===== src/rtl/fu_wb_serializer.sv =====
// ---------------------------------------------------------------------------
// fu_wb_serializer
//
// Buffers multi-result functional-unit output bundles and serialises them onto
// a single register-file write port, one write per cycle. Writes within a
// bundle are issued in ascending slot order. A one-cycle done pulse is sent to
// the ROB when a bundle has been fully written. A bundle with no valid slots
// still completes, one cycle after it reaches the head.
//
// Handshake rule (both sides): a transfer happens on a rising clk edge where
// valid && ready are both high. The producer keeps valid and its payload
// stable until that edge. wb_valid never depends on wb_ready.
//
// Ports
//   clk, rst       clock; asynchronous active-high reset
//   in_valid       FU output bundle valid
//   in_inst_id     completing instruction ID
//   in_prn         destination PRN per slot
//   in_data        64-bit result per slot
//   in_slot_valid  per-slot write enable
//   in_ready       bundle accepted when in_valid && in_ready
//   wb_valid       register-file write request
//   wb_prn         write PRN (0 while wb_valid is low)
//   wb_data        write data (0 while wb_valid is low)
//   wb_ready       register-file write port grant
//   done_valid     one-cycle completion pulse
//   done_inst_id   ID of the completed instruction
// ---------------------------------------------------------------------------
module fu_wb_serializer #(
    parameter int INST_ID_BITS = 6,
    parameter int PRN_BITS     = 6,
    parameter int MAX_OPERANDS = 3,
    parameter int DEPTH        = 4
) (
    input  logic                                    clk,
    input  logic                                    rst,
    input  logic                                    in_valid,
    input  logic [INST_ID_BITS-1:0]                 in_inst_id,
    input  logic [MAX_OPERANDS-1:0][PRN_BITS-1:0]   in_prn,
    input  logic [MAX_OPERANDS-1:0][63:0]           in_data,
    input  logic [MAX_OPERANDS-1:0]                 in_slot_valid,
    output logic                                    in_ready,
    output logic                                    wb_valid,
    output logic [PRN_BITS-1:0]                     wb_prn,
    output logic [63:0]                             wb_data,
    input  logic                                    wb_ready,
    output logic                                    done_valid,
    output logic [INST_ID_BITS-1:0]                 done_inst_id
);

    localparam int PTR_W = (DEPTH > 1) ? $clog2(DEPTH) : 1;
    localparam int SEL_W = (MAX_OPERANDS > 1) ? $clog2(MAX_OPERANDS) : 1;
    localparam logic [PTR_W:0] DEPTH_C = (PTR_W + 1)'(DEPTH);

    // Bundle storage. Payload is not reset; the masks and count decide what
    // is live, so stale payload is never observed.
    logic [INST_ID_BITS-1:0]               id_mem   [DEPTH];
    logic [MAX_OPERANDS-1:0][PRN_BITS-1:0] prn_mem  [DEPTH];
    logic [MAX_OPERANDS-1:0][63:0]         data_mem [DEPTH];
    logic [MAX_OPERANDS-1:0]               mask_mem [DEPTH];

    logic [PTR_W-1:0] rd_ptr;
    logic [PTR_W-1:0] wr_ptr;
    logic [PTR_W:0]   count;

    // Low during reset and until the first edge after it, so in_ready is
    // a pure function of registered state.
    logic ready_q;

    logic                    push;
    logic                    pop;
    logic                    head_live;
    logic [MAX_OPERANDS-1:0] head_mask;
    logic [MAX_OPERANDS-1:0] sel_onehot;
    logic [SEL_W-1:0]        sel_idx;
    logic                    sel_found;
    logic                    wb_fire;
    logic [MAX_OPERANDS-1:0] mask_after;

    assign in_ready  = ready_q && (count < DEPTH_C);
    assign push      = in_valid && in_ready;
    assign head_live = (count != '0);
    assign head_mask = mask_mem[rd_ptr];

    // Lowest-index pending slot of the head bundle.
    always_comb begin
        sel_onehot = '0;
        sel_idx    = '0;
        sel_found  = 1'b0;
        for (int i = 0; i < MAX_OPERANDS; i++) begin
            if (!sel_found && head_mask[i]) begin
                sel_found     = 1'b1;
                sel_onehot[i] = 1'b1;
                sel_idx       = SEL_W'(i);
            end
        end
    end

    assign wb_valid = head_live && (head_mask != '0);
    assign wb_fire  = wb_valid && wb_ready;

    always_comb begin
        wb_prn  = '0;
        wb_data = '0;
        if (wb_valid) begin
            wb_prn  = prn_mem[rd_ptr][sel_idx];
            wb_data = data_mem[rd_ptr][sel_idx];
        end
    end

    // Mask the head will hold after this edge; the head pops when it is
    // empty, which covers both the last write and a zero-write bundle.
    assign mask_after = wb_fire ? (head_mask & ~sel_onehot) : head_mask;
    assign pop        = head_live && (mask_after == '0);

    always_ff @(posedge clk or posedge rst) begin
        if (rst) begin
            ready_q      <= 1'b0;
            rd_ptr       <= '0;
            wr_ptr       <= '0;
            count        <= '0;
            done_valid   <= 1'b0;
            done_inst_id <= '0;
            for (int i = 0; i < DEPTH; i++) begin
                mask_mem[i] <= '0;
            end
        end else begin
            ready_q    <= 1'b1;
            done_valid <= pop;
            if (pop) begin
                done_inst_id <= id_mem[rd_ptr];
                rd_ptr       <= rd_ptr + 1'b1;
            end
            if (push) begin
                wr_ptr <= wr_ptr + 1'b1;
            end
            case ({push, pop})
                2'b10:   count <= count + 1'b1;
                2'b01:   count <= count - 1'b1;
                default: count <= count;
            endcase
            // wr_ptr == rd_ptr with a push means the FIFO is empty, so no
            // write handshake can target the same entry in that cycle.
            if (wb_fire) begin
                mask_mem[rd_ptr] <= mask_after;
            end
            if (push) begin
                mask_mem[wr_ptr] <= in_slot_valid;
            end
        end
    end

    always_ff @(posedge clk) begin
        if (push) begin
            id_mem[wr_ptr]   <= in_inst_id;
            prn_mem[wr_ptr]  <= in_prn;
            data_mem[wr_ptr] <= in_data;
        end
    end

endmodule


===== config.mk =====
export PLATFORM = ihp-sg13g2
export DESIGN_NAME = fu_wb_serializer
export DESIGN_NICKNAME = d
export VERILOG_FILES = /design/src/rtl/fu_wb_serializer.sv
export SDC_FILE = /design/constraint.sdc
export NUM_CORES = 1
export LEC_CHECK = 0
export BUFFER_PORTS_ARGS = -buffer_cell sg13g2_buf_4
export CAP_MARGIN = 20
export CORE_MARGIN = 20
export CORE_UTILIZATION = 30
export CTS_BUF_LIST = sg13g2_buf_4
export CTS_CLUSTER_SIZE = 8
export DETAILED_ROUTE_END_ITERATION = 16
export PLACE_DENSITY = 0.57
export SLEW_MARGIN = 20
export SYNTH_ARGS = -nofsm -noshare
export SYNTH_HDL_FRONTEND = slang
export SYNTH_SLANG_ARGS = --single-unit

===== constraint.sdc =====
create_clock -name clk -period 1.5 [get_ports clk]
set_clock_uncertainty 0.05 [all_clocks]
set_input_delay 0.225 -clock clk [delete_from_list [all_inputs] [get_ports clk]]
set_output_delay 0.225 -clock clk [all_outputs]
set_load 0.02 [all_outputs]

==> results of run 1 <==
==> cell usage after synthesis, drive strengths merged <==
master,count,share of area [%]
nand3,1,0.012
buf,212,4.3
mux2,887,22
xor2,1,0.019
a21o,1,0.017
or2,1,0.012
nand2b,3,0.036
xnor2,5,0.097
nor3,74,0.91
inv,7,0.053
nand2,14,0.14
mux4,219,11
nor2b,71,0.87
a21oi,3,0.036
nor2,75,0.74
a221oi,70,1.4
dfrbpq,891,58
o21ai,15,0.18
and2,3,0.036
tiehi,1,0.0097
==> worst max path at each step <==
stage	from	endpoint	slack (ns)	cells past startpoint
after detailed placement	rd_ptr[1]	wb_data[4]	-0.88	11
after global routing	rd_ptr[1]	wb_data[4]	-1.24	11
after floorplan	rd_ptr[1]	wb_data[43]	-0.007	9
after CTS	rd_ptr[1]	wb_data[4]	-1.10	11
final	rd_ptr[1]	wb_data[38]	-0.92	12
after global placement	rd_ptr[1]	wb_data[4]	-0.75	11
==> cell families (layout without fill, tap and decap cells) <==
group           count (synthesis)  in the layout  synth area share (%)
xor+xnor                        6              6                 0.117
compound gates                 89             89                  1.60
simple gates                  242            242                  2.75
mux                          1106           1106                  32.7
buf+inv                       219           1635                  4.34
flops                         891            891                  58.5
other cells                     1            865               0.00972
==> state kept, by name (all words and copies together) (netlist names) <==
name	cells
done_inst_id	6
wr_ptr	2
prn_mem	72
ready_q	1
mask_mem	12
rd_ptr	2
done_valid	1
data_mem	768
id_mem	24
count	3
==> worst min-delay path, cell delays in order <==
cell and delay (ns):
dlygate4sd3_1 0.39, buf_4 0.10, mux2_1 0.11
==> cell usage in the layout (no fill, tap or decap), drive strengths merged <==
master | synthesis | routed
buf | 212 | 1088
dfrbpq | 891 | 891
mux2 | 887 | 887
tiehi | 1 | 865
dlygate4sd3 | 0 | 452
mux4 | 219 | 219
inv | 7 | 95
nor2 | 75 | 75
nor3 | 74 | 74
nor2b | 71 | 71
a221oi | 70 | 70
o21ai | 15 | 15
nand2 | 14 | 14
xnor2 | 5 | 5
a21oi | 3 | 3
and2 | 3 | 3
nand2b | 3 | 3
nand3 | 1 | 1
xor2 | 1 | 1
or2 | 1 | 1
a21o | 1 | 1
==> layout make-up <==
type,instances,area [um2]
Clock inverter,88,521
Sequential cell,891,43700
Fill cell,14000,142000
Inverter,7,50.8
Tie cell,865,6280
Multi-Input combinational cell,1443,28500
Timing Repair Buffer,1319,23200
Clock buffer,221,3210
==> per-stage QoR <==
step | instance area [um2] | power (mW) | setup slack [ns] | setup TNS, ns | hold WS [ns]
6_report | 105000 | 112 | -0.920 | -61.99 | 0.142
5_1_grt | 105000 | 117 | -1.24 | -99.11 | 0.0113
4_1_cts | 102000 | 109 | -1.10 | -73.34 | 0.000434
3_5_place_dp | 88900 | 93.0 | -0.883 | -41.74 | 0.252
3_3_place_gp | 88800 | 92.7 | -0.746 | -32.55 | 0.245
2_1_floorplan | 81100 | 76.3 | -0.00673 | -0.0269 | 0.229
==> layer usage <==
layer   share of wire (%)  wire length [um]  GRT usage (%)
Metal2                 49             79000           15.1
Metal3                 50             79800           13.1
Metal4               0.53               842              0
Metal5              0.074               118              0
==> timing repair <==
action | CTS | global route
pin swaps | 57 | 51
endpoints found under the hold margin | 894 | 72
gates resized for setup | 223 | 285
endpoints found under the setup margin | 233 | 383
hold buffers | 432 | 20
setup buffers | 29 | 82
==> power by group through the flow <==
stage | clock [mW] | combinational (mW) | sequential, mW
finish | 11.9 | 47.6 | 52.1
global route | 13.1 | 50.8 | 53.0
detailed placement | 0 | 40.3 | 52.6
global placement | 0 | 40.2 | 52.5
floorplan | 0 | 25.3 | 51.0
CTS | 12.1 | 45.0 | 52.2
==> flow_summary.json, run 1 <==
{
  "outcome": "finished, violations left",
  "failed_checks": "fanout limit, setup timing",
  "r2r_setup_slack_ns": -0.16,
  "static-leakage-power_nw": 9810,
  "floorplan.initialDensity_pct": 30.2,
  "drv.max_cap_violation_count": 0,
  "report.final.hold_viol_count": 0,
  "post_synthesis_instance_total": 2554,
  "cp_cell_sequence": "buf_8 -> mux4_1 -> buf_2 -> nor2_2 -> buf_1 -> a21o_2 -> buf_8 -> buf_16 -> buf_16 -> buf_8 -> nor3_2 -> buf_4",
  "htree_levels": 5,
  "power_density_nw_per_um2": 1060,
  "relative_area_change_from_synthesis_to_final_layout_pct": 41.2,
  "crit_arrival_ns": 2.14,
  "setup_viol": 84,
  "final_nets": 4965,
  "final_gp_congestion": 0.501,
  "rr_endpoint": "done_inst_id[1]",
  "relative_slew_margins_pct": 88.3,
  "netlist_area_um2": 74700,
  "reg_power_share_pct": 46.7,
  "die_area_um2": 290000,
  "clock_power_share_pct": 10.7,
  "tritoncts_num_sinks": 891,
  "timing.critical_path.to_type": "primary output",
  "critical_path.top_delay_family": "buffers and inverters",
  "drt_first_iter_violations": 751,
  "tritoncts": "done",
  "netSwitchingFraction_pct": 25.1,
  "fmax_mhz": 413,
  "grt_max_degree": 17,
  "ys_ff_latch": 891,
  "final_layout_size_suffix_gt1_share_pct": 22.5,
  "yosysUniqueCellTypes": 28,
  "drt_first_pass_iters": 4,
  "cts-root-buf": "buf_4",
  "syn_avg_cell_area_um2": 29.2,
  "yosys_warnings": 1,
  "worst_hold_path.endpoint": "mask_mem[8]",
  "min_from": "in_slot_valid[2]",
  "die_h_um": 539,
  "total_core_area_um2": 247000,
  "drt-vias-per-instance": 5.43,
  "overflow": 0,
  "detail_route.wirelength_mm": 160,
  "antenna_found_initial": 1,
  "drt-wirelength-per-cell_um": 33.1,
  "power.switching_mw": 28.0,
  "finalNonFillerCells": 4834,
  "drv_fanout": 1,
  "slew_viol_final": 0,
  "reg2reg_depth": 11,
  "post-route-drc-count": 0,
  "cts_buffers": 215,
  "finalCriticalPeriod_ns": 2.42,
  "post-dp-hpwl_mm": 118,
  "hold-path-cell-count": 3,
  "first_global_vias": 30100,
  "floorplan.rows": 131,
  "detailroute.via_count": 26200,
  "critPathLaunchType": "register",
  "boundary_pins": 302,
  "grt_pass1_wl_mm": 234,
  "p_int_mw": 83.6,
  "nWellTaps": 0,
  "critical_path.max_fanout": 6,
  "max_stage_delay_ns": 0.21,
  "finalCoreUtilization_pct": 42.7,
  "tightestPinTransition_ns": 0.294,
  "tcrit_tclk_final_pct": 161,
  "critPathBufInv": 8,
  "die_w_um": 539,
  "cts_buffer_depth": 4,
  "worst_path_most_repeated_cell": "buf_8",
  "clk_latency_ns": 0.68,
  "cts.reportedPaths.clkPinSlew_ns": 0.04,
  "cp_max_stage_cell": "dfrbpq_2",
  "worst_flop_to_flop_path_startpoint": "rd_ptr[1]",
  "share_of_synthesized_area_occupied_by_flip_flops_and_latches_pct": 58.5,
  "port_buffers": 301,
  "placed_cells": 3979,
  "rsz_0062_raised_after_global_routing": "true",
  "hp-class": "input port to register",
  "power.share.combinational_pct": 42.6,
  "postLayoutSetupSlackWorst_ns": -0.920,
  "critical_path_class": "register to primary output",
  "drtAntennaViolNets": 0,
  "track_usage_pct": 7.01,
  "diodes": 0,
  "required_ns": 1.22,
  "ir_drop_uv": 24100
}
Power figures use the tool's default switching activity.
==> run 2, diff against run 1 <==
--- a/config.mk
+++ b/config.mk
@@ -12,8 +12,8 @@
 export CTS_BUF_LIST = sg13g2_buf_4
 export CTS_CLUSTER_SIZE = 8
 export DETAILED_ROUTE_END_ITERATION = 16
-export PLACE_DENSITY = 0.57
-export SLEW_MARGIN = 20
+export PLACE_DENSITY = 0.55
+export SLEW_MARGIN = 15
 export SYNTH_ARGS = -nofsm -noshare
 export SYNTH_HDL_FRONTEND = slang
 export SYNTH_SLANG_ARGS = --single-unit
==> constraint.sdc (replaced) <==
create_clock -name clk -period 2.8 [get_ports clk]
set_clock_uncertainty 0.05 [all_clocks]
set_input_delay 0.42 -clock clk [delete_from_list [all_inputs] [get_ports clk]]
set_output_delay 0.42 -clock clk [all_outputs]
set_load 0.005 [all_outputs]
==> flow_summary.json, run 2 (synthesis results as in run 1) <==
{
  "outcome": "finished, violations left",
  "failed_checks": "fanout limit",
  "cts_buffers": 217,
  "rsz_0062_raised_after_global_routing": "true",
  "power.switching_mw": 13.3,
  "total_core_area_um2": 247000,
  "clk_latency_ns": 0.67,
  "setup_total_negative_slack_ns": 0,
  "nWellTaps": 0,
  "netSwitchingFraction_pct": 24.3,
  "critical_path.max_fanout": 8,
  "ir_drop_uv": 13100,
  "finalCriticalPeriod_ns": 2.62,
  "drt_first_pass_iters": 5,
  "drv.max_cap_violation_count": 0,
  "layout_top_registers": "data_mem (768), prn_mem (72), id_mem (24)",
  "critPathLaunchType": "register",
  "final_nets": 4519,
  "tightestPinTransition_ns": 0.532,
  "required_ns": 2.33,
  "cts-root-buf": "buf_4",
  "track_usage_pct": 6.79,
  "cts_buffer_depth": 4,
  "power.share.combinational_pct": 37.1,
  "relative_area_change_from_synthesis_to_final_layout_pct": 26.8,
  "cts.reportedPaths.clkPinSlew_ns": 0.04,
  "drt_first_iter_violations": 685,
  "boundary_pins": 302,
  "p_int_mw": 41.4,
  "detail_route.wirelength_mm": 154,
  "timing.critical_path.to_type": "primary output",
  "die_area_um2": 290000,
  "antenna_found_initial": 1,
  "largest_register_ff_count": 768,
  "post-dp-hpwl_mm": 114,
  "diodes": 0,
  "first_global_vias": 28400,
  "grt_max_degree": 17,
  "port_buffers": 301,
  "clock_power_share_pct": 11.8,
  "overflow": 0,
  "static-leakage-power_nw": 10200,
  "final_gp_congestion": 0.503,
  "htree_levels": 5,
  "final_layout_size_suffix_gt1_share_pct": 19.2,
  "detailroute.via_count": 24600,
  "drt-vias-per-instance": 5.59,
  "tritoncts_num_sinks": 891,
  "setup_viol": 0,
  "reg_power_share_pct": 51.0,
  "tcrit_tclk_final_pct": 93.7,
  "drt-wirelength-per-cell_um": 34.9,
  "grt_pass1_wl_mm": 226,
  "crit_arrival_ns": 2.15,
  "floorplan.initialDensity_pct": 30.2,
  "die_h_um": 539,
  "tritoncts": "done",
  "mostFrequentLayoutCell": "dfrbpq_1",
  "top_register": "data_mem",
  "drv_fanout": 1,
  "placed_cells": 3831,
  "n_fill_cell": 14700,
  "slew_viol_final": 0,
  "most_used_cells_in_the_layout_excluding_fill_and_tap_cells": "889 x dfrbpq_1, 887 x mux2_1, 865 x tiehi, 585 x buf_4, 223 x dlygate4sd3_1",
  "drtAntennaViolNets": 0,
  "post-route-drc-count": 0,
  "fmax_mhz": 381,
  "place_area_um2": 85000,
  "critical_path_class": "register to primary output",
  "hp-class": "register to register",
  "power_density_nw_per_um2": 578,
  "die_w_um": 539,
  "relative_slew_margins_pct": 78.8,
  "report.final.hold_viol_count": 0,
  "final_area_um2": 94700,
  "finalNonFillerCells": 4397,
  "area_of_the_multi_input_gates_um2": 28300,
  "ff_latch_area_um2": 43700,
  "floorplan.rows": 131
}
## run 2: path summary, 6_finish.rpt
path	from	to	slack [ns]	cells past startpoint
setup / recovery	rd_ptr[1]	wb_data[57]	0.18	9
hold / removal	mask_mem[6]	mask_mem[6]	0.26	2
hold reg to reg	mask_mem[6]	mask_mem[6]	0.26	2
max in group asynchronous	rst	mask_mem[7]	1.69	5
setup reg to reg	rd_ptr[1]	done_inst_id[4]	0.62	9
min in group asynchronous	rst	done_inst_id[1]	0.49	3
## run 2: through the flow
stage | utilization [%] | setup WS (ns) | total power [mW] | hold WS (ns)
final | 38.3 | 0.176 | 54.7 | 0.257
after global routing | 38.3 | -0.121 | 57.6 | 0.0916
after CTS | 38.0 | -0.0540 | 54.3 | 0.136
after detailed placement | 34.4 | 0.194 | 46.2 | 0.246
after global placement | 34.4 | 0.163 | 46.1 | 0.246
after floorplan | - | 1.17 | 40.1 | 0.229
## run 2: layout make-up
| type | instances | share of cell area, % |
|---|---|---|
| clock inverters | 95 | 0.607 |
| inverters | 7 | 0.0422 |
| tie cells | 865 | 6.63 |
| repair buffers | 871 | 13.3 |
| clock buffers | 225 | 3.45 |
| flip-flops and latches | 891 | 46.1 |
| multi-input cells | 1443 | 29.9 |
## run 2: power groups by stage
stage | Clock (mW) | Combinational [mW] | Sequential, mW
2_1_floorplan | 0 | 12.8 | 27.3
3_3_place_gp | 0 | 17.9 | 28.2
3_5_place_dp | 0 | 17.9 | 28.2
4_1_cts | 6.59 | 19.7 | 28.0
5_1_grt | 7.17 | 21.9 | 28.4
6_report | 6.47 | 20.3 | 27.9
## run 2: worst max-delay path, stage by stage (launching register included)
cell and delay [ns]:
dfrbpq_2 0.26, mux4_1 0.30, nor2_2 0.15, buf_1 0.11, a21o_2 0.15, buf_8 0.12
buf_4 0.14, buf_1 0.11, nor3_2 0.05, buf_4 0.09
## run 2: timing repair
action                                  in CTS  in global routing
hold buffers                               223                  0
setup buffers                               19                  8
gates resized for setup                    227                129
pin swaps                                   22                 45
endpoints found under the hold margin      887                  0
endpoints found under the setup margin      71                 71
## run 2: layer usage
layer   vias to the layer above  global-route usage [%]  routed length (um)
Metal1                    13200                       -                   -
Metal2                    11300                    14.7               76300
Metal4                        2                       0                 491
Metal5                        -                       0                  14
Metal3                       80                    12.5               76900
==> run 3, diff against run 2 <==
==> constraint.sdc (replaced) <==
create_clock -name clk -period 2.8 [get_ports clk]
set_clock_uncertainty 0.05 [all_clocks]
set_input_delay 0.56 -clock clk [delete_from_list [all_inputs] [get_ports clk]]
set_output_delay 0.56 -clock clk [all_outputs]
set_load 0.005 [all_outputs]
==> flow_summary.json, run 3 (synthesis results as in run 1) <==
{
  "fmax_mhz": 362,
  "slew_viol_final": 0,
  "crit_arrival_ns": 2.15,
  "floorplan.initialDensity_pct": 30.2,
  "layout_top_registers": "data_mem (768), prn_mem (72), id_mem (24)",
  "setup_total_negative_slack_ns": 0,
  "tcrit_tclk_final_pct": 98.7,
  "first_global_vias": 28500,
  "power.share.combinational_pct": 39.7,
  "required_ns": 2.19,
  "min_from": "wb_ready",
  "tritoncts": "done",
  "ff_latch_area_um2": 43700,
  "relative_slew_margins_pct": 79.5,
  "grt_pass1_wl_mm": 227,
  "boundary_pins": 302,
  "rr_endpoint": "done_inst_id[4]",
  "static-leakage-power_nw": 10100,
  "timing.critical_path.to_type": "primary output",
  "failed_checks": "fanout limit",
  "final_nets": 4537,
  "worst_hold_path.endpoint": "mask_mem[9]",
  "netSwitchingFraction_pct": 24.1,
  "drv_fanout": 1,
  "worst_flop_to_flop_path_startpoint": "rd_ptr[0]",
  "critical_path_class": "register to primary output",
  "tritoncts_num_sinks": 891,
  "drt_first_iter_violations": 710,
  "port_buffers": 301,
  "overflow": 0,
  "total_core_area_um2": 247000,
  "setup_viol": 0,
  "drt_first_pass_iters": 4,
  "relative_area_change_from_synthesis_to_final_layout_pct": 29.1,
  "top_register": "data_mem",
  "n_fill_cell": 14500,
  "drt-vias-per-instance": 5.59,
  "reg2reg_depth": 11,
  "most_used_cells_in_the_layout_excluding_fill_and_tap_cells": "889 x dfrbpq_1, 887 x mux2_1, 865 x tiehi, 567 x buf_4, 220 x dlygate4sd3_1",
  "largest_register_ff_count": 768,
  "htree_levels": 5,
  "hold-path-cell-count": 4,
  "worst_path_most_repeated_cell": "buf_16",
  "hold-worst-slack_ns": 0.229,
  "drv.max_cap_violation_count": 0,
  "die_w_um": 539,
  "finalCoreUtilization_pct": 39.0,
  "detailroute.via_count": 24600,
  "cp_cell_sequence": "mux4_1 -> buf_1 -> nor2_2 -> buf_2 -> buf_16 -> buf_16 -> a221oi_1 -> nor3_2 -> buf_4",
  "floorplan.rows": 131,
  "cts.reportedPaths.clkPinSlew_ns": 0.05,
  "final_layout_size_suffix_gt1_share_pct": 20.0,
  "max_stage_delay_ns": 0.26,
  "outcome": "finished, violations left",
  "detail_route.wirelength_mm": 154,
  "critPathLaunchType": "register",
  "cp_max_stage_cell": "mux4_1",
  "cts_buffers": 215,
  "p_int_mw": 43.2,
  "cts_buffer_depth": 4,
  "tightestPinTransition_ns": 0.513,
  "antenna_found_initial": 1,
  "critPathBufInv": 5,
  "finalCriticalPeriod_ns": 2.76,
  "r2r_setup_slack_ns": 0.64,
  "post-dp-hpwl_mm": 114,
  "grt_max_degree": 17,
  "report.final.hold_viol_count": 0,
  "critical_path.max_fanout": 7,
  "hp-class": "input port to register",
  "diodes": 0,
  "rsz_0062_raised_after_global_routing": "true",
  "clk_latency_ns": 0.69,
  "post-route-drc-count": 0,
  "final_gp_congestion": 0.504,
  "drt-wirelength-per-cell_um": 34.9,
  "nWellTaps": 0,
  "reg_power_share_pct": 49.1,
  "track_usage_pct": 6.79,
  "area_of_the_multi_input_gates_um2": 28500,
  "ir_drop_uv": 12400,
  "drtAntennaViolNets": 0,
  "mostFrequentLayoutCell": "dfrbpq_1",
  "power_density_nw_per_um2": 591,
  "power.switching_mw": 13.7,
  "die_area_um2": 290000,
  "clock_power_share_pct": 11.2,
  "die_h_um": 539,
  "critical_path.top_delay_family": "buffers and inverters",
  "cts-root-buf": "buf_4"
}
==> run 3: cell types whose count changed in the layout (fill, tap and decap cells not counted), moves of 7 or more <==
| cell | change |
|---|---|
| buf_1 | +8 |
| buf_16 | +37 |
| buf_2 | -26 |
| buf_4 | -18 |
| buf_8 | +18 |
| inv_2 | -7 |
| nor2_1 | -26 |
| nor2_2 | +26 |
| nor3_1 | -7 |
| nor3_2 | +7 |
==> run 3: metrics by stage <==
stage               power [mW]  setup WS (ns)  cell area [um2]  cells
floorplan                 40.1           1.03            80900   3418
global placement          46.1          0.164            85000   3836
detailed placement        46.2          0.153            85000   3836
CTS                       55.6         -0.128            94900   4391
global route              59.8         -0.280            96400   4407
finish                    57.0         0.0378            96400   4407
==> run 3: power groups by stage <==
stage / Combinational, mW / Sequential [mW] / Clock [mW]
2_1_floorplan: 12.8 / 27.3 / 0
3_3_place_gp: 17.9 / 28.2 / 0
3_5_place_dp: 17.9 / 28.2 / 0
4_1_cts: 21.1 / 28.0 / 6.49
5_1_grt: 24.3 / 28.5 / 7.07
6_report: 22.6 / 28.0 / 6.37
==> run 3: timing repair <==
| action | CTS | global route |
|---|---|---|
| pin swaps | 39 | 68 |
| endpoints found under the hold margin | 878 | 0 |
| setup endpoints to repair | 71 | 71 |
| hold buffers | 220 | 0 |
| resized for setup | 381 | 137 |
| setup buffers | 25 | 21 |
==> run 3: per-layer routing <==
metal	routed length, um	GRT usage [%]	up-vias	part of all wire (%)
Metal2	77300	15.0	11300	50
Metal3	76100	12.4	60	49
Metal1	-	-	13300	-
Metal4	291	0.00992	2	0.19
Metal5	14	0	-	0.0091
==> run 3: area by class of cell <==
type / instances / share of cell area, %
Clock buffer: 221 / 3.33
Sequential cell: 891 / 45.3
Inverter: 7 / 0.0546
Tie cell: 865 / 6.51
Timing Repair Buffer: 891 / 14.8
Multi-Input combinational cell: 1443 / 29.5
Clock inverter: 89 / 0.527
==> run 3: worst reg2reg max path, stage delays in order (launching register included) <==
cell	delay (ns)
dfrbpq_2	0.23
mux4_1	0.23
buf_1	0.09
nor2_2	0.05
buf_2	0.09
buf_16	0.09
buf_16	0.09
buf_1	0.08
a221oi_1	0.44
nor2_2	0.12
buf_1	0.25
mux2_1	0.19
==> run 3: worst max-delay path by stage <==
stage,from,cells past startpoint,to,slack (ns)
finish,rd_ptr[0],9,wb_data[63],0.04
global route,rd_ptr[0],8,wb_data[5],-0.28
CTS,rd_ptr[1],9,wb_data[5],-0.13
detailed placement,rd_ptr[0],10,wb_data[22],0.15
global placement,rd_ptr[0],10,wb_data[22],0.16
floorplan,rd_ptr[1],10,wb_prn[4],1.03
